**config.mk**
```make
export PLATFORM = ihp-sg13g2
export DESIGN_NAME = aes_round_sequencer
export DESIGN_NICKNAME = d
export VERILOG_FILES = /design/src/rtl/aes_pkg.sv /design/src/rtl/aes_rr_arbiter.sv /design/src/rtl/aes_round_sequencer.sv
export SDC_FILE = /design/constraint.sdc
export NUM_CORES = 1
export LEC_CHECK = 0
export BUFFER_PORTS_ARGS = -buffer_cell sg13g2_buf_2
export CORE_AREA = 35 35 98 101
export CTS_BUF_LIST = sg13g2_buf_8
export DETAILED_ROUTE_END_ITERATION = 8
export DIE_AREA = 0 0 133 136
export GPL_TIMING_DRIVEN = 0
export PLACE_DENSITY = 0.66
export SYNTH_ARGS = -nofsm -noshare
export SYNTH_HDL_FRONTEND = slang
export SYNTH_SLANG_ARGS = --single-unit
```
**constraint.sdc**
```tcl
create_clock -name clk -period 2.6 [get_ports clk]
set_input_delay 0.13 -clock clk [delete_from_list [all_inputs] [get_ports clk]]
set_output_delay 0.13 -clock clk [all_outputs]
set_load 0.02 [all_outputs]
```
**src/rtl/aes_pkg.sv**
```systemverilog
// Shared constants, FSM encoding and control-word layout for the AES-128 round sequencer.
// NR  : number of AES rounds; round counter spans 0..NR
// KW  : width of the round-key index (2**KW > NR)
package aes_pkg;

    localparam int unsigned NR = 10;
    localparam int unsigned KW = 4;

    localparam logic MODE_ENC = 1'b1;
    localparam logic MODE_DEC = 1'b0;

    typedef enum logic [1:0] {
        ST_IDLE  = 2'd0,
        ST_LOAD  = 2'd1,
        ST_ROUND = 2'd2,
        ST_DONE  = 2'd3
    } state_t;

    // Registered control word presented to the datapath and key schedule.
    typedef struct packed {
        logic          enc_grant;
        logic          dec_grant;
        logic          mode;
        logic [KW-1:0] sel_key;
        logic          load_state;
        logic          round_en;
        logic          round_last;
        logic          busy;
        logic          done;
    } ctrl_t;

    // Decryption walks the key schedule backwards from NR to 0.
    function automatic logic [KW-1:0] key_index(input logic mode, input logic [KW-1:0] r);
        return (mode == MODE_ENC) ? r : (KW'(NR) - r);
    endfunction

endpackage

```
**src/rtl/aes_rr_arbiter.sv**
```systemverilog
// Two-requester round-robin arbiter for the encrypt/decrypt engines.
// Ports:
//   clk, rst_n  : clock, synchronous active-low reset
//   enc_req     : encryption request
//   dec_req     : decryption request
//   accept      : the sequencer is starting the selected operation this cycle
//   req_any_c   : at least one request pending (combinational)
//   pick_enc_c  : 1 = encryption is the winner, 0 = decryption (combinational)
module aes_rr_arbiter
    import aes_pkg::*;
(
    input  logic clk,
    input  logic rst_n,
    input  logic enc_req,
    input  logic dec_req,
    input  logic accept,
    output logic req_any_c,
    output logic pick_enc_c
);

    logic last_mode;

    // On a tie the mode opposite the previous grant wins; reset favours encrypt.
    always_comb begin
        req_any_c  = enc_req | dec_req;
        pick_enc_c = enc_req & (~dec_req | (last_mode == MODE_DEC));
    end

    // Remember the mode of the last accepted operation.
    always_ff @(posedge clk) begin
        if (!rst_n) begin
            last_mode <= MODE_DEC;
        end else if (accept) begin
            last_mode <= pick_enc_c ? MODE_ENC : MODE_DEC;
        end
    end

endmodule

```
**src/rtl/aes_round_sequencer.sv**
```systemverilog
// AES-128 round controller: arbitrates encrypt/decrypt, sequences the round-key
// index and issues per-round strobes. All outputs come straight from flops.
// Ports:
//   clk, rst_n        : clock, synchronous active-low reset
//   EncReq, DecReq    : level requests, held until granted
//   KeyValid          : key schedule ready; gates operation start only
//   Hold              : freezes sequencing in LOAD/ROUND
//   EncGrant/DecGrant : accept pulse (stretched by Hold)
//   Mode              : 1 = encrypt, 0 = decrypt
//   SelKey            : round-key index, always within 0..NR
//   LoadState         : round-0 cycle (load + AddRoundKey)
//   RoundEn/RoundLast : full round / final round strobes
//   Busy, Done        : operation in progress / result valid pulse
module aes_round_sequencer
    import aes_pkg::*;
(
    input  logic          clk,
    input  logic          rst_n,
    input  logic          EncReq,
    input  logic          DecReq,
    input  logic          KeyValid,
    input  logic          Hold,
    output logic          EncGrant,
    output logic          DecGrant,
    output logic          Mode,
    output logic [KW-1:0] SelKey,
    output logic          LoadState,
    output logic          RoundEn,
    output logic          RoundLast,
    output logic          Busy,
    output logic          Done
);

    state_t        state_q, state_d;
    logic [KW-1:0] cnt_q, cnt_d;
    ctrl_t         ctrl_q, ctrl_d;
    logic          accept;
    logic          req_any_c;
    logic          pick_enc_c;

    aes_rr_arbiter u_arb (
        .clk        (clk),
        .rst_n      (rst_n),
        .enc_req    (EncReq),
        .dec_req    (DecReq),
        .accept     (accept),
        .req_any_c  (req_any_c),
        .pick_enc_c (pick_enc_c)
    );

    // State, round counter and registered control word.
    always_ff @(posedge clk) begin
        if (!rst_n) begin
            state_q <= ST_IDLE;
            cnt_q   <= '0;
            ctrl_q  <= '0;
        end else begin
            state_q <= state_d;
            cnt_q   <= cnt_d;
            ctrl_q  <= ctrl_d;
        end
    end

    // Next state and next control word; strobes default low, Mode/SelKey hold.
    always_comb begin
        state_d         = state_q;
        cnt_d           = cnt_q;
        accept          = 1'b0;
        ctrl_d          = '0;
        ctrl_d.mode     = ctrl_q.mode;
        ctrl_d.sel_key  = ctrl_q.sel_key;

        case (state_q)
            ST_IDLE: begin
                if (KeyValid && req_any_c) begin
                    accept            = 1'b1;
                    state_d           = ST_LOAD;
                    cnt_d             = '0;
                    ctrl_d.mode       = pick_enc_c ? MODE_ENC : MODE_DEC;
                    ctrl_d.enc_grant  = pick_enc_c;
                    ctrl_d.dec_grant  = ~pick_enc_c;
                    ctrl_d.load_state = 1'b1;
                    ctrl_d.busy       = 1'b1;
                    ctrl_d.sel_key    = key_index(ctrl_d.mode, '0);
                end
            end
            ST_LOAD, ST_ROUND: begin
                if (Hold) begin
                    // Everything frozen, strobes included; datapath masks with ~Hold.
                    ctrl_d = ctrl_q;
                end else if (state_q == ST_ROUND && cnt_q == KW'(NR)) begin
                    state_d     = ST_DONE;
                    ctrl_d.done = 1'b1;
                end else begin
                    state_d           = ST_ROUND;
                    cnt_d             = cnt_q + KW'(1);
                    ctrl_d.round_en   = 1'b1;
                    ctrl_d.busy       = 1'b1;
                    ctrl_d.round_last = (cnt_d == KW'(NR));
                    ctrl_d.sel_key    = key_index(ctrl_q.mode, cnt_d);
                end
            end
            ST_DONE: begin
                state_d = ST_IDLE;
            end
            default: begin
                state_d = ST_IDLE;
            end
        endcase
    end

    assign EncGrant  = ctrl_q.enc_grant;
    assign DecGrant  = ctrl_q.dec_grant;
    assign Mode      = ctrl_q.mode;
    assign SelKey    = ctrl_q.sel_key;
    assign LoadState = ctrl_q.load_state;
    assign RoundEn   = ctrl_q.round_en;
    assign RoundLast = ctrl_q.round_last;
    assign Busy      = ctrl_q.busy;
    assign Done      = ctrl_q.done;

endmodule
```
**ihp-sg13g2_excerpts/config.mk**
```make
# Some lines of ihp-sg13g2/config.mk
# A value set with ?= is a default, which the design's own settings replace.
export DONT_USE_CELLS += \
sg13g2_lgcp_1 \
sg13g2_sighold \
sg13g2_slgcp_1 \
sg13g2_dfrbp_2
export IO_PLACER_V ?= Metal2
export IO_PLACER_H ?= Metal3
export MIN_ROUTING_LAYER    ?= Metal2
export MAX_ROUTING_LAYER    ?= Metal5
```
**ihp-sg13g2_excerpts/tech.lef**
```lef
# Some lines of ihp-sg13g2/lef/sg13g2_tech.lef
LAYER Metal1
  TYPE ROUTING ;
  DIRECTION HORIZONTAL ;
  PITCH 0.42 ;
  WIDTH 0.16 ;
END Metal1
LAYER Metal2
  TYPE ROUTING ;
  DIRECTION VERTICAL ;
  PITCH 0.48 ;
  WIDTH 0.20 ;
END Metal2
LAYER Metal3
  TYPE ROUTING ;
  DIRECTION HORIZONTAL ;
  PITCH 0.42 ;
  WIDTH 0.20 ;
END Metal3
LAYER Metal4
  TYPE ROUTING ;
  DIRECTION VERTICAL ;
  PITCH 0.48 ;
  WIDTH 0.20 ;
END Metal4
LAYER Metal5
  TYPE ROUTING ;
  DIRECTION HORIZONTAL ;
  PITCH 0.42 ;
  WIDTH 0.20 ;
END Metal5
# Some lines of ihp-sg13g2/lef/sg13g2_stdcell.lef
SITE CoreSite
  CLASS CORE ;
  SIZE 0.48 BY 3.78 ;
END CoreSite
```
**ihp-sg13g2_excerpts/setRC.tcl**
```tcl
# Some lines of ihp-sg13g2/setRC.tcl
# kohm/um and pF/um, for estimates until the routed wires are extracted.
set_layer_rc -layer Metal2 -resistance 2.53519E-03 -capacitance 1.69121E-04
set_layer_rc -layer Metal3 -resistance 1.54329E-03 -capacitance 1.82832E-04
set_layer_rc -layer Metal4 -resistance 6.31424E-04 -capacitance 1.66454E-04
set_layer_rc -layer Metal5 -resistance 6.84051E-04 -capacitance 8.57431E-05
set_wire_rc -signal -resistance 2.07259E-03 -capacitance 1.73072E-04
set_wire_rc -clock -resistance 2.48603E-03 -capacitance 1.44812E-04
```
**ihp-sg13g2_excerpts/cells.lib**
```liberty
/* Excerpt of the cell library that the flow read, with its values unchanged. It holds, for a
   selection of cell families, the type with the most total area after synthesis (run 1). It also
   covers part of the worst setup path after synthesis (run 1). Delay tables are given for some arcs
   of that path. Further tables are examples, with their first few index points only. Other cells,
   attributes and tables are omitted. */
/* ihp-sg13g2/lib/sg13g2_stdcell_typ_1p20V_25C.lib */
library (sg13g2_stdcell_typ_1p20V_25C) {
  delay_model : table_lookup;
  capacitive_load_unit (1,pf);
  leakage_power_unit : "1pW";
  time_unit : "1ns";
  voltage_unit : "1V";
  input_threshold_pct_fall : 50;
  input_threshold_pct_rise : 50;
  nom_temperature : 25;
  nom_voltage : 1.2;
  output_threshold_pct_fall : 50;
  output_threshold_pct_rise : 50;
  slew_lower_threshold_pct_fall : 20;
  slew_lower_threshold_pct_rise : 20;
  slew_upper_threshold_pct_fall : 80;
  slew_upper_threshold_pct_rise : 80;
  operating_conditions (sg13g2_stdcell_typ_1p20V_25C) {
    process : 1;
    temperature : 25;
    voltage : 1.2;
  }
  power_lut_template (POWER_7x7ds1) {
    variable_1 : input_transition_time;
    variable_2 : total_output_net_capacitance;
  }
  lu_table_template (TIMING_DELAY_7x7ds1) {
    variable_1 : input_net_transition;
    variable_2 : total_output_net_capacitance;
  }
  power_lut_template (passive_POWER_7x1ds1) {
    variable_1 : input_transition_time;
  }
  cell (sg13g2_a21oi_1) {
    area : 9.072;
    cell_leakage_power : 114.477;
    pin (Y) {
      direction : "output";
      function : "!((A1*A2)+B1)";
      max_capacitance : 0.3;
      internal_power () {
        related_pin : "B1";
        rise_power (POWER_7x7ds1) {
          index_1 ("0.0186, 0.0966");
          index_2 ("0.001, 0.0234");
          values ( \
            "0.00220478, 0.00264468", \
            "0.00214634, 0.00240001" \
          );
        }
      }
    }
    pin (A1) {
      direction : "input";
      capacitance : 0.00301392;
    }
    pin (A2) {
      direction : "input";
      capacitance : 0.00304949;
    }
    pin (B1) {
      direction : "input";
      capacitance : 0.00287829;
    }
  }
  cell (sg13g2_buf_8) {
    area : 23.5872;
    cell_leakage_power : 692.69;
    pin (X) {
      direction : "output";
      function : "A";
      max_capacitance : 2.4;
      timing () {
        related_pin : "A";
        timing_sense : positive_unate;
        timing_type : combinational;
        cell_rise (TIMING_DELAY_7x7ds1) {
          index_1 ("0.0186, 0.0966, 0.174, 0.3294, 0.6408, 1.263, 2.5074");
          index_2 ("0.001, 0.1872, 0.312, 0.5184, 0.864, 1.44, 2.4");
          values ( \
            "0.0558704, 0.128711, 0.172578, 0.244419, 0.365035, 0.565099, 0.898737", \
            "0.0936785, 0.167695, 0.211413, 0.283443, 0.403843, 0.604508, 0.938082", \
            "0.118276, 0.194256, 0.23788, 0.309986, 0.430223, 0.630608, 0.964049", \
            "0.153844, 0.234287, 0.277558, 0.348997, 0.468887, 0.668695, 1.00243", \
            "0.202884, 0.292883, 0.335451, 0.406911, 0.526009, 0.725633, 1.05896", \
            "0.269509, 0.377137, 0.419155, 0.489546, 0.608051, 0.806617, 1.13888", \
            "0.359444, 0.487487, 0.536873, 0.606497, 0.725066, 0.923544, 1.25452" \
          );
        }
      }
    }
    pin (A) {
      direction : "input";
      capacitance : 0.00856578;
    }
  }
  cell (sg13g2_dfrbpq_1) {
    area : 48.9888;
    cell_leakage_power : 510.516;
    pin (Q) {
      direction : "output";
      function : "IQ";
      max_capacitance : 0.3;
    }
    pin (CLK) {
      direction : "input";
      capacitance : 0.00276968;
      internal_power () {
        rise_power (passive_POWER_7x1ds1) {
          index_1 ("0.0186, 0.0966, 0.174");
          values ( \
            "0.0110468, 0.0106605, 0.0106869" \
          );
        }
      }
    }
    pin (D) {
      direction : "input";
      capacitance : 0.00141962;
    }
    pin (RESET_B) {
      direction : "input";
      capacitance : 0.00508666;
    }
    ff (IQ,IQN) {
      clear : "RESET_B'";
      clocked_on : "CLK";
      next_state : "D";
    }
  }
  cell (sg13g2_nand2_1) {
    area : 7.2576;
    cell_leakage_power : 81.2456;
    pin (Y) {
      direction : "output";
      function : "!(A*B)";
      max_capacitance : 0.3;
      timing () {
        related_pin : "B";
        timing_sense : negative_unate;
        timing_type : combinational;
        cell_fall (TIMING_DELAY_7x7ds1) {
          index_1 ("0.0186, 0.0966, 0.174, 0.3294, 0.6408, 1.263, 2.5074");
          index_2 ("0.001, 0.0234, 0.039, 0.0648, 0.108, 0.18, 0.3");
          values ( \
            "0.0350609, 0.128175, 0.191859, 0.297118, 0.473446, 0.766725, 1.25585", \
            "0.0596944, 0.16506, 0.229528, 0.335047, 0.5114, 0.805367, 1.2942", \
            "0.0739712, 0.196359, 0.264002, 0.370969, 0.547623, 0.84148, 1.33094", \
            "0.0923331, 0.247586, 0.323694, 0.43819, 0.618674, 0.913244, 1.40263", \
            "0.116725, 0.327295, 0.421046, 0.55329, 0.750662, 1.05624, 1.54838", \
            "0.151386, 0.445147, 0.56843, 0.735453, 0.970356, 1.31214, 1.83084", \
            "0.202186, 0.606791, 0.781096, 1.00635, 1.30755, 1.72415, 2.31785" \
          );
        }
      }
    }
    pin (A) {
      direction : "input";
      capacitance : 0.00288593;
    }
    pin (B) {
      direction : "input";
      capacitance : 0.00297812;
    }
  }
  cell (sg13g2_nor2_1) {
    area : 7.2576;
    cell_leakage_power : 82.9235;
    pin (Y) {
      direction : "output";
      function : "!(A+B)";
      max_capacitance : 0.3;
    }
    pin (A) {
      direction : "input";
      capacitance : 0.00304068;
    }
    pin (B) {
      direction : "input";
      capacitance : 0.00291906;
    }
  }
}
```
# After elaboration in Yosys (flattened, before gate mapping)
# Index checks and enable logic that the tools add are counted.
dict set report totals {
  reg_bits 19
  latchBits 0
  ram_bits 0
  mem_bits_ro 0
  in_bits 6
  out_inout_bits 12
  n_memories 0
}
dict set report op_classes {
  addsub 2
  n_mul 0
  div 0
  order_cmp 0
  eq_ne 8
  n_shift 0
  n_mux 23
  bitwise 7
  reduce_logical 9
}
# cell count
set ops {}
lappend ops {{two-way mux 4 bit} 7}
lappend ops {{one-hot mux 8 bit (2 select lines)} 1}
lappend ops {{== test 4 bit (second input constant)} 2}
lappend ops {{two-way mux 8 bit} 1}
lappend ops {{one-hot mux 4 bit (2 select lines)} 1}
lappend ops {{two-way mux 1 bit} 6}
lappend ops {{two-way mux 2 bit} 3}
lappend ops {{two-way mux 3 bit} 2}
lappend ops {{!= test 2 bit (second input constant)} 3}
lappend ops {{one-hot mux 2 bit (3 select lines)} 1}
lappend ops {{adder 4 x 1 -> 4 bit (second input constant)} 1}
lappend ops {{== test 2 bit (second input constant)} 2}
lappend ops {{inverter 1 bit} 4}
lappend ops {{AND reduction 2 bit} 2}
lappend ops {{AND reduction 4 bit} 1}
lappend ops {{subtractor 4 bit (first input constant)} 1}
lappend ops {{AND reduction 3 bit} 1}
lappend ops {{== test 2 x 1 -> 1 bit (second input constant)} 1}
lappend ops {{logical AND 1 bit} 2}
lappend ops {{logical NOT 2 bit} 1}
lappend ops {{OR 1 bit} 2}
lappend ops {{one-hot mux 1 bit (2 select lines)} 1}
lappend ops {{nonzero test 2 bit} 1}
lappend ops {{OR reduction 2 bit} 1}
lappend ops {{bitwise AND 1 bit} 1}

# Depth between registers and ports, before layout
# Gate-level depths: netlist (run 1).
dict set report logic_depth {
  word_depth 7
  mapped_depth 5
  mapped_depth_nobuf 5
}

# Modules after synthesis
# Synthesis (run 1) repeated with hierarchy kept, for this count alone.
dict set report hier_totals {
  cells_unflattened 120
  hier_area_um2 1834.3
}
# mod n_inst cells_per_inst area_each_um2 seq_area_each_um2
set by_module_without_submodules {}
lappend by_module_without_submodules {aes_round_sequencer 1 112 1716.3 832.8}
lappend by_module_without_submodules {aes_rr_arbiter 1 8 117.9 49.0}

# Worst setup path after synthesis (run 1)
# OpenSTA, ideal clock, no wires.
dict set report synth_path {
  path_type {reg-to-reg}
  from {register state_q[0]}
  to {register cnt_q[1]}
  t_arrival_ns 0.839
  required_ns 2.462
  setup_slack_ns 1.623
  path_stages_with_launch 6
  n_path_buf 1
  period_less_slack_ns 0.977
  path_cell_list {dfrbpq_1 > xor2_1 > buf_8 > nor2b_2 > nand2_1 > a221oi_1}
}
dict set report synth_via {
  elab_chain_cells 4
  word_cells_on_any_way 11
}
# item line
set synth_rtl {}
lappend synth_rtl {{start, declared} aes_round_sequencer.sv:34} ;# state_t state_q, state_d;
lappend synth_rtl {{start signal, assigned} aes_round_sequencer.sv:58} ;# state_q <= state_d;
lappend synth_rtl {{== test 2 bit or == test 2 x 1 -> 1 bit (tied branches)} {aes_round_sequencer.sv:73, aes_round_sequencer.sv:91}}
lappend synth_rtl {{OR reduction 2 bit or logical AND 1 bit (tied branches)} {aes_round_sequencer.sv:73, aes_round_sequencer.sv:91}}
lappend synth_rtl {{!= test 2 bit (no line) or nonzero test 2 bit (tied branches)} -}
lappend synth_rtl {{AND reduction 4 bit (no line)} -}
lappend synth_rtl {{end signal, assigned} aes_round_sequencer.sv:59} ;# cnt_q <= cnt_d;
lappend synth_rtl {{end, declared} aes_round_sequencer.sv:35} ;# logic [KW-1:0] cnt_q, cnt_d;
# Several ways; a longest one is shown, not always the timed one.
# A chain may end at the register's enable or synchronous reset.

# Worst setup path in the final report (run 1)
dict set report layout_path {
  from {register state_q[0]}
  to {register cnt_q[2]}
}
# Same word-level chain as after synthesis.

# Use of the excerpt's cells after synthesis (run 1)
# cell_type count total_area_um2
set synth_cell_usage {}
lappend synth_cell_usage {dfrbpq_1 18 881.8}
lappend synth_cell_usage {a21oi_1 16 145.2}
lappend synth_cell_usage {nand2_1 14 101.6}
lappend synth_cell_usage {nor2_1 8 58.1}
lappend synth_cell_usage {buf_8 2 47.2}
lappend synth_cell_usage {{types not in the excerpt (21)} 49 502.6}
lappend synth_cell_usage {{all cells} 107 1736.3}

# Cell delays on the worst setup path before layout (run 1)
# OpenSTA, ideal clock, no wires.
dict set report synth_launch {
  path_type {reg-to-reg}
  launch_clock_arrival_ns 0.0000
}
# cell_type pins edges in_slew_ns fanout load_cap_pF arc_delay_ns
set synth_path_arcs {}
lappend synth_path_arcs {dfrbpq_1 CLK->Q rise->rise 0.0000 6 0.0206 0.2043}
lappend synth_path_arcs {xor2_1 A->X rise->rise 0.0924 3 0.0174 0.2040}
lappend synth_path_arcs {buf_8 A->X rise->rise 0.1718 10 0.0292 0.1290}
lappend synth_path_arcs {nor2b_2 B_N->Y rise->rise 0.0350 3 0.0094 0.1113}
lappend synth_path_arcs {nand2_1 B->Y rise->fall 0.0575 1 0.0030 0.0560}
lappend synth_path_arcs {a221oi_1 A2->Y fall->rise 0.0490 1 0.0014 0.1341}
dict set report synth_capture {
  t_arrival_ns 0.8388
  required_ns 2.4615
  setup_slack_ns 1.6227
}

==> out/metrics.yaml, run 1 <==
timing:
  skew_ns: 0.00266
  fin_setup_tns_ns: 0
  setup_violations: 0
  slew_violations: 0
  maxSlewHeadroom_pct: 92.3
  hold_viol: 0
  worst_slew_pin_slew_ns: 0.194
  drv_fanout: 0
  fmax_ghz: 0.789
  period_needed_ns: 1.27
  timing.final.crit_share_pct: 48.8
  rsz0062_at_grt: "false"
synth:
  post-synth-top-count-cell: "dfrbpq_1"
  synth_commonest_cells: "dfrbpq_1 (18), a21oi_1 (16), nand2_1 (14)"
  netlist_area_um2: 1740
  synth.distinct_cells: 26
  synth.area.top_cells: "dfrbpq_1 (51%), a21oi_1 (8.4%), nand2_1 (5.9%)"
  seq_area_frac_synth_pct: 50.8
  synth_top_area_share_pct: 50.8
  ys.flop_type: "dfrbpq_1"
  syn_inst: 107
  ys_warn_count: 1
  synth_top_area_cell: "dfrbpq_1"
  postSynthAreaPerCell_um2: 16.2
  synth_seq_cells: 18
critical_path:
  max_stage_delay_ns: 0.23
  cp_cell_sequence: "xor2_1 -> buf_8 -> buf_1 -> nor2b_2 -> nand2b_1 -> a221oi_1"
  crit_path_end_kind: "register"
  critPathSlowestCell: "dfrbpq_1"
  path_delay_family: "buffers and inverters"
  path_max_fanout: 8
  worstPathArrival_ns: 1.26
  regToRegSetupSlack_ns: 1.33
  crit_required_ns: 2.59
  cp-start-kind: "register"
  setup.worst_path.class: "reg -> reg"
  worst-path-buf-inv: 2
cts:
  clkLatencyLatePin_ns: 0.14
  clock_sinks: 18
  clk_path_buf_depth: 2
  htreeDepth: 2
  cts_resized: 0
  cts_setup_buffers: 0
  cts_tree: "built"
  cts-root-buf: "buf_8"
  cts_buffers: 5
  cts_hold_buf: 0
  clkTransAtPathRegs_ns: 0.03
pwr:
  ir_worst_vdd_uv: 3290
  p_per_area_nw_per_um2: 316
  p_leak_nw: 112
routing:
  routedWlPerCell_um: 21.2
  dr.first_iter.drc_count: 25
  viasPerCell: 5.33
  postRouteAntennaNets: 0
  metal2_length_um: 1710
  wl_metal4_um: 28
  drc_errors: 0
  first_pass_iters: 4
  via_count: 815
  wl_metal3_um: 1510
  wl_um: 3240
global_route:
  grt_usage_pct: 2.67
  grt_pass1_vias: 872
  antenna_found_initial: 0
  grt_max_degree: 9
  grt_pass1_wl_um: 5280
  grt-ovfl-total: 0
placed_design:
  hpwl_um: 2680
  dp.cells: 146
  place_area_um2: 2050
  portBuffers: 17
  finalWeightedCongestion: 0.485
min_path:
  min_path_type: "in -> reg"
layout:
  multiInputGateArea_um2: 753
  fin_nets: 159
  n_antenna_cell: 0
  synthToLayoutAreaGrowth_pct: 25.5
  finalInstanceArea_um2: 2180
  seq_area_um2: 882
  drive_gt1_share_pct: 19.0
  fillers: 213
  fin_cells: 153
floorplanning:
  rows: 16
  start_util_pct: 45.7
  tapCellCount: 0
  die_area_um2: 18100
  io_pins: 18
  fp.dieH_um: 136
  die_w_um: 133
  core_area_um2: 3800
run_status:
  status: "finished, final reports clean"
job:
  drv_cap: 0
## worst reg2reg max path, delay by kind of cell, from the launching register on
family | cells | stage delay [ns]
xor+xnor | 1 | 0.23
flops | 1 | 0.23
compound gates | 1 | 0.15
buf+inv | 2 | 0.28
simple gates | 2 | 0.24
## power by group
part	internal [W]	switching [W]
registers	0.000393	0.00000548
clock network	0.000144	0.0000739
logic	0.0000309	0.0000414
## cell families (layout without fill, tap and decap cells)
logic type | count (synthesis) | count (layout) | synth area share, %
other | 1 | 18 | 0.418
and+or+nand+nor | 49 | 49 | 25.3
AOI/OAI and AO/OA | 25 | 25 | 14.7
buffers and inverters | 10 | 39 | 5.43
xor gates and xnor gates | 4 | 4 | 3.34
DFF | 18 | 18 | 50.8
## area by class of cell
class                   count  share of cell area [%]
flip-flops and latches     18                    40.5
multi-input cells          78                    34.6
repair buffers             22                    8.74
tie cells                  18                    6.00
clock buffers               5                    5.41
plain buffers               4                    2.83
inverters                   6                    1.50
clock inverters             2                   0.500
## worst paths after layout
check	depth (start not counted)	end	from
setup / recovery	6	cnt_q[2]$_SDFFE_PN0P_	state_q[0]$_SDFFE_PN0P_
hold reg to reg	2	u_arb.last_mode$_SDFFE_PN0P_	u_arb.last_mode$_SDFFE_PN0P_
hold / removal	3	RoundLast$_SDFFE_PN0N_	rst_n
setup reg to reg	6	cnt_q[2]$_SDFFE_PN0P_	state_q[0]$_SDFFE_PN0P_
## sequential cells by signal, indices dropped and copies added, names as in the netlist
signal / flops
SelKey: 4
cnt_q: 3
state_q: 2
Busy: 1
DecGrant: 1
Done: 1
EncGrant: 1
LoadState: 1
Mode: 1
RoundEn: 1
RoundLast: 1
u_arb.last_mode: 1
## stage by stage
stage / setup WS, ns / power, W / utilization, % / hold WS [ns]
2_1_floorplan: 1.62 / 0.000449 / - / 0.240
3_5_place_dp: 1.36 / 0.000474 / 53.9 / 0.291
3_3_place_gp: 1.53 / 0.000471 / 53.0 / 0.289
5_1_grt: 1.24 / 0.000712 / 57.3 / 0.199
4_1_cts: 1.35 / 0.000694 / 57.3 / 0.182
6_report: 1.33 / 0.000688 / 57.3 / 0.186
## cell usage in the layout (no fill, tap or decap)
| master | n |
|---|---|
| a21oi_1 | 16 |
| a21oi_2 | 1 |
| a221oi_1 | 4 |
| a22oi_1 | 1 |
| and2_1 | 3 |
| buf_1 | 7 |
| buf_2 | 17 |
| buf_8 | 7 |
| dfrbpq_1 | 18 |
| inv_1 | 8 |
| nand2_1 | 14 |
| nand2b_1 | 6 |
| nand2b_2 | 2 |
| nand3_1 | 3 |
| nand3b_1 | 1 |
| nand4_1 | 1 |
| nor2_1 | 8 |
| nor2b_1 | 2 |
| nor2b_2 | 1 |
| nor3_1 | 3 |
| nor4_1 | 1 |
| nor4_2 | 1 |
| o21ai_1 | 3 |
| or2_1 | 3 |
| tiehi | 18 |
| xnor2_1 | 3 |
| xor2_1 | 1 |
## per-layer routing
| layer | up-vias | GRT usage (%) | share of wire [%] |
|---|---|---|---|
| Metal5 | - | 0 | 0 |
| Metal4 | 0 | 0 | 0.86 |
| Metal2 | 352 | 6.16 | 53 |
| Metal1 | 455 | - | - |
| Metal3 | 8 | 4.67 | 46 |
No activity file was read; power rests on OpenSTA's default activity.
==> run 2, diff against run 1 <==
PLACE_DENSITY = 0.68   (was 0.66)
clock period = 1.1 ns   (was 2.6 ns; I/O delays follow)
==> out/metrics.yaml, run 2 (same netlist as run 1, synthesis figures left out) <==
critical_path:
  worstPathArrival_ns: 1.05  # -0.21 ns
  path_delay_family: "simple AND/OR/NAND/NOR gates"
  critPathSlowestCell: "dfrbpq_2"
  crit_required_ns: 1.10  # -1.49 ns
  cp_cell_sequence: "xor2_1 -> buf_8 -> buf_8 -> nor2b_2 -> nand2b_1 -> a221oi_1"
  path_max_fanout: 8  # unchanged
  setup.worst_path.class: "reg -> reg"
  worst-path-buf-inv: 2  # unchanged
  crit_path_end_kind: "register"
  crit_path_frequent_cell: "buf_8"
  cp-start-kind: "register"
  max_stage_delay_ns: 0.21  # -0.02 ns
timing:
  slew_violations: 0  # unchanged
  hold_viol: 0  # unchanged
  drv_fanout: 0  # unchanged
  worst_slew_pin_slew_ns: 0.182  # -0.0118 ns
  setup_violations: 0  # unchanged
  maxSlewHeadroom_pct: 92.7  # +0.47 points
  fin_setup_tns_ns: 0  # unchanged
  rsz0062_at_grt: "true"
  timing.final.crit_share_pct: 95.9  # +47 points
  whs_ns: 0.108  # -0.0780 ns
  period_needed_ns: 1.06  # -0.212 ns
  fmax_ghz: 0.948  # +20%
  skew_ns: 0.00139  # -0.00127 ns
layout:
  drive_gt1_share_pct: 23.1  # +4.1 points
  final_cell_mix: "tiehi (18), buf_2 (18), dfrbpq_1 (16), a21oi_1 (16), nand2_1 (13)"
  fin_cells: 156  # +2.0%
  n_antenna_cell: 0  # unchanged
  fin_nets: 162  # +1.9%
  largest_register_ffs: 4  # unchanged
  synthToLayoutAreaGrowth_pct: 29.4
routing:
  drc_errors: 0  # unchanged
  routedWlPerCell_um: 21.6  # +1.6%
  wl_metal3_um: 1350  # -10%
  wl_metal4_um: 36  # +29%
  dr.first_iter.drc_count: 26  # +4.0%
  wl_um: 3360  # +3.6%
  via_count: 815  # unchanged
  viasPerCell: 5.22  # -1.9%
  postRouteAntennaNets: 0  # unchanged
  metal2_length_um: 1970  # +16%
  first_pass_iters: 4  # unchanged
floorplanning:
  core_area_um2: 3800  # unchanged
  die_area_um2: 18100  # unchanged
  io_pins: 18  # unchanged
  tapCellCount: 0  # unchanged
  rows: 16  # unchanged
  die_w_um: 133  # unchanged
  start_util_pct: 45.7  # unchanged
  fp.dieH_um: 136  # unchanged
global_route:
  grt_pass1_wl_um: 5210  # -1.4%
  grt_max_degree: 9  # unchanged
  grt_usage_pct: 2.67  # +0.0055 points
  grt_pass1_vias: 868  # -0.46%
  antenna_found_initial: 0  # unchanged
  grt-ovfl-total: 0  # unchanged
placed_design:
  finalWeightedCongestion: 0.492  # +1.5%
  dp.cells: 146  # unchanged
  portBuffers: 17  # unchanged
  hpwl_um: 2660  # -0.67%
pwr:
  ir_worst_vdd_uv: 3810  # +16%
  p_leak_nw: 105  # -6.1%
  p_per_area_nw_per_um2: 740  # +130%
cts:
  cts-root-buf: "buf_8"
  clkTransAtPathRegs_ns: 0.03  # about the same
  clock_sinks: 18  # unchanged
  cts_hold_buf: 0  # unchanged
  cts_tree: "built"
  cts_buffers: 5  # unchanged
  htreeDepth: 2  # unchanged
  clk_path_buf_depth: 2  # unchanged
  clkLatencyLatePin_ns: 0.14  # about the same
min_path:
  min_path_type: "in -> reg"
job:
  drv_cap: 0  # unchanged
run_status:
  status: "finished, final reports clean"
[run 2: cell types whose count changed in the layout (fill, tap and decap cells not counted), sizes merged]
| cell | delta |
|---|---|
| buf | +3 |
[run 2: final timing paths]
check,slack [ns],cells after the start,from,end
min reg2reg,0.30,2,SelKey[2]$_SDFFE_PN0P_,SelKey[2]$_SDFFE_PN0P_
min,0.11,3,rst_n,RoundLast$_SDFFE_PN0N_
max,0.04,6,state_q[0]$_SDFFE_PN0P_,cnt_q[2]$_SDFFE_PN0P_
max reg2reg,0.04,6,state_q[0]$_SDFFE_PN0P_,cnt_q[2]$_SDFFE_PN0P_
[run 2: area by class of cell]
cell class / count / area [µm²]
fillers: 228 / 1560
flip-flops and latches: 18 / 885
multi-input cells: 78 / 760
repair buffers: 25 / 247
tie cells: 18 / 131
clock buffers: 5 / 118
plain buffers: 4 / 61.7
inverters: 6 / 32.7
clock inverters: 2 / 10.9
[run 2: tightest hold or removal path: stages]
cell and delay (ns):
buf_2 0.06, nand2_1 0.06, nor2_1 0.04
[run 2: repair_timing]
item                       CTS  global route
setup buffers                1             2
hold endpoints to repair     0             0
setup endpoints to repair   11             9
pin swaps                    1             4
resized for setup            4             7
[run 2: per-layer routing]
layer | GRT usage [%] | vias up | share of wire (%)
Metal4 | 0 | 0 | 1.1
Metal3 | 4.10 | 10 | 40
Metal2 | 6.92 | 349 | 59
Metal5 | 0 | - | 0
Metal1 | - | 456 | -
[run 2: power breakdown]
group / switching, W / internal (W) / total, W
clock: 0.000185 / 0.000340 / 0.000524
sequential: 0.0000132 / 0.000929 / 0.000942
combinational: 0.000103 / 0.0000922 / 0.000195
[run 2: metrics by stage]
step / util, % / total power (W) / instance area (µm²) / worst slack, ns
finish: 59.1 / 0.00166 / 2250 / 0.0446
global route: 59.1 / 0.00172 / 2250 / -0.000426
CTS: 57.8 / 0.00166 / 2200 / 0.00963
detailed placement: 53.9 / 0.00112 / 2050 / -0.163
global placement: 53.0 / 0.00111 / 2010 / 0.0407
floorplan: - / 0.00106 / 1860 / 0.123
==> run 3, diff against run 2 <==
ABC_AREA = 1   (was not set)
PLACE_DENSITY = 0.7   (was 0.68)
==> out/metrics.yaml, run 3 <==
global_route:
  grt_pass1_vias: 893  # +2.9%
  grt_max_degree: 9  # unchanged
  grt_usage_pct: 2.78  # +0.11 points
  grt-ovfl-total: 0  # unchanged
  antenna_found_initial: 0  # unchanged
  grt_pass1_wl_um: 5490  # +5.4%
timing:
  maxSlewHeadroom_pct: 92.8  # +0.099 points
  rsz0062_at_grt: "false"
  fin_setup_tns_ns: 0  # unchanged
  setup_violations: 0  # unchanged
  skew_ns: 0.00151  # +0.000123 ns
  drv_fanout: 0  # unchanged
  worst_slew_pin_slew_ns: 0.180  # -0.00247 ns
  slew_violations: 0  # unchanged
  fmax_ghz: 1.01  # +6.8%
  fin_ws_ns: 0.112  # +0.0676 ns
  hold_viol: 0  # unchanged
  period_needed_ns: 0.988  # -0.0676 ns
  timing.final.crit_share_pct: 89.8  # -6.1 points
layout:
  drive_gt1_share_pct: 16.1  # -7.0 points
  multiInputGateArea_um2: 815  # +7.2%
  largest_register_ffs: 4  # unchanged
  fin_nets: 186  # +15%
  fillers: 226  # -0.88%
  seq_area_um2: 887  # +0.20%
  synthToLayoutAreaGrowth_pct: 26.2
  layout_commonest_cell: "nand2_1"
  final_util_pct: 59.4  # +0.29 points
  finalInstanceArea_um2: 2260  # +0.48%
  n_antenna_cell: 0  # unchanged
  final_cell_mix: "nand2_1 (35), nor2_1 (19), tiehi (18)"
critical_path:
  worstPathArrival_ns: 1.00  # -0.05 ns
  crit_path_end_kind: "register"
  max_stage_delay_ns: 0.22  # about the same
  regToRegSetupSlack_ns: 0.11  # +0.07 ns
  path_delay_family: "simple AND/OR/NAND/NOR gates"
  cp_cell_sequence: "xnor2_1 -> nor2_2 -> nor2_2 -> nand2_2 -> nand2b_1 -> nand2_1 -> nor2_1"
  crit_path_frequent_cell: "nor2_2"
  setup.worst_path.class: "reg -> reg"
  crit_required_ns: 1.11  # about the same
  critPathSlowestCell: "dfrbpq_2"
  worst-path-buf-inv: 0  # -2
  cp-start-kind: "register"
  path_max_fanout: 8  # unchanged
floorplanning:
  tapCellCount: 0  # unchanged
  io_pins: 18  # unchanged
  die_w_um: 133  # unchanged
  rows: 16  # unchanged
  start_util_pct: 47.0  # +1.4 points
  core_area_um2: 3800  # unchanged
  fp.dieH_um: 136  # unchanged
  die_area_um2: 18100  # unchanged
synth:
  syn_inst: 132  # +23%
  synth.distinct_cells: 17  # -35%
  post-synth-top-count-cell: "nand2_1"
  synth_commonest_cells: "nand2_1 (35), nor2_1 (19), a21oi_1 (18), dfrbpq_1 (18), inv_1 (14)"
  ys_warn_count: 1  # unchanged
  netlist_area_um2: 1790  # +3.0%
  synth_seq_cells: 18  # unchanged
  ys.flop_type: "dfrbpq_1"
  synth_top_area_cell: "dfrbpq_1"
  synth_top_area_share_pct: 49.3  # -1.5 points
  seq_area_frac_synth_pct: 49.3  # -1.5 points
  postSynthAreaPerCell_um2: 13.6  # -16%
  synth.area.top_cells: "dfrbpq_1 (49%), nand2_1 (14%), a21oi_1 (9.1%)"
routing:
  wl_um: 3580  # +6.5%
  routedWlPerCell_um: 19.9  # -7.7%
  viasPerCell: 5.17  # -1.0%
  postRouteAntennaNets: 0  # unchanged
  metal2_length_um: 1860  # -5.7%
  drc_errors: 0  # unchanged
  wl_metal3_um: 1540  # +14%
  wl_metal4_um: 181  # +400%
  via_count: 931  # +14%
  dr.first_iter.drc_count: 67  # +160%
  first_pass_iters: 4  # unchanged
placed_design:
  finalWeightedCongestion: 0.503  # +2.2%
  hpwl_um: 2790  # +4.9%
  place_area_um2: 2070  # +1.2%
  portBuffers: 17  # unchanged
  place_ws_ns: -0.137  # +0.0251 ns
pwr:
  finalPower_w: 0.00238  # +43%
  p_per_area_nw_per_um2: 1060  # +43%
  p_leak_nw: 104  # -0.88%
  ir_worst_vdd_uv: 17800  # +370%
cts:
  clkLatencyLatePin_ns: 0.14  # about the same
  clock_sinks: 18  # unchanged
  htreeDepth: 2  # unchanged
  cts_buffers: 5  # unchanged
  cts-root-buf: "buf_8"
  cts_tree: "built"
  clkTransAtPathRegs_ns: 0.03  # about the same
  cts_hold_buf: 0  # unchanged
  clk_path_buf_depth: 2  # unchanged
job:
  drv_cap: 0  # unchanged
run_status:
  status: "finished, final reports clean"
min_path:
  min_path_type: "in -> reg"
run 3: final timing paths:
kind                      startpoint                 endpoint  cells past startpoint
max          state_q[0]$_SDFFE_PN0P_   SelKey[1]$_SDFFE_PN0P_                      7
min                             Hold  state_q[1]$_SDFFE_PN0P_                      2
min reg2reg        Done$_SDFFE_PN0N_        Done$_SDFFE_PN0N_                      2
max reg2reg  state_q[0]$_SDFFE_PN0P_   SelKey[1]$_SDFFE_PN0P_                      7
run 3: area by class of cell:
class / count / share of cell area, %
flip-flops and latches: 18 / 39.3
clock inverters: 2 / 0.482
plain buffers: 1 / 0.322
tie cells: 18 / 5.79
inverters: 14 / 3.38
clock buffers: 5 / 5.23
repair buffers: 25 / 9.41
multi-input cells: 97 / 36.1
run 3: per-layer routing:
metal	vias up	GRT usage, %	share of wire, %
Metal5	-	0	0
Metal3	32	4.32	43
Metal4	0	0	5.1
Metal2	392	7.15	52
Metal1	507	-	-
run 3: worst reg2reg max path, stage delays in order (launching register included):
cell and delay, ns:
dfrbpq_2 0.22, xnor2_1 0.12, nor2_2 0.08, nor2_2 0.10, nand2_2 0.15, nand2b_1 0.07
nand2_1 0.05, nor2_1 0.06
run 3: timing repair:
item,in CTS,in global routing
gates resized for setup,1,3
pin swaps,2,4
endpoints found under the setup margin,8,8
setup buffers,2,5
cloned,0,0
run 3: through the flow:
stage / instances / hold slack, ns
2_1_floorplan: 149 / 0.132
3_3_place_gp: 166 / 0.237
3_5_place_dp: 167 / 0.238
4_1_cts: 176 / 0.0893
5_1_grt: 180 / 0.0973
6_report: 180 / 0.0902
run 3: report_power, final:
part	total (W)	switching [W]	internal (W)
clock	0.000515	0.000175	0.000340
sequential	0.00116	0.0000761	0.00109
combinational	0.000703	0.000431	0.000272
run 3: logic make-up (layout without fill, tap and decap cells):
logic type             Yosys count  in the layout  synth area share (%)
AND/OR/NAND/NOR                 71             71                  30.8
AO/OA/AOI/OAI                   22             22                  11.2
flip-flops                      18             18                  49.3
buffers and inverters           16             47                  5.07
XOR/XNOR                         4              4                  3.25
other                            1             18                 0.406
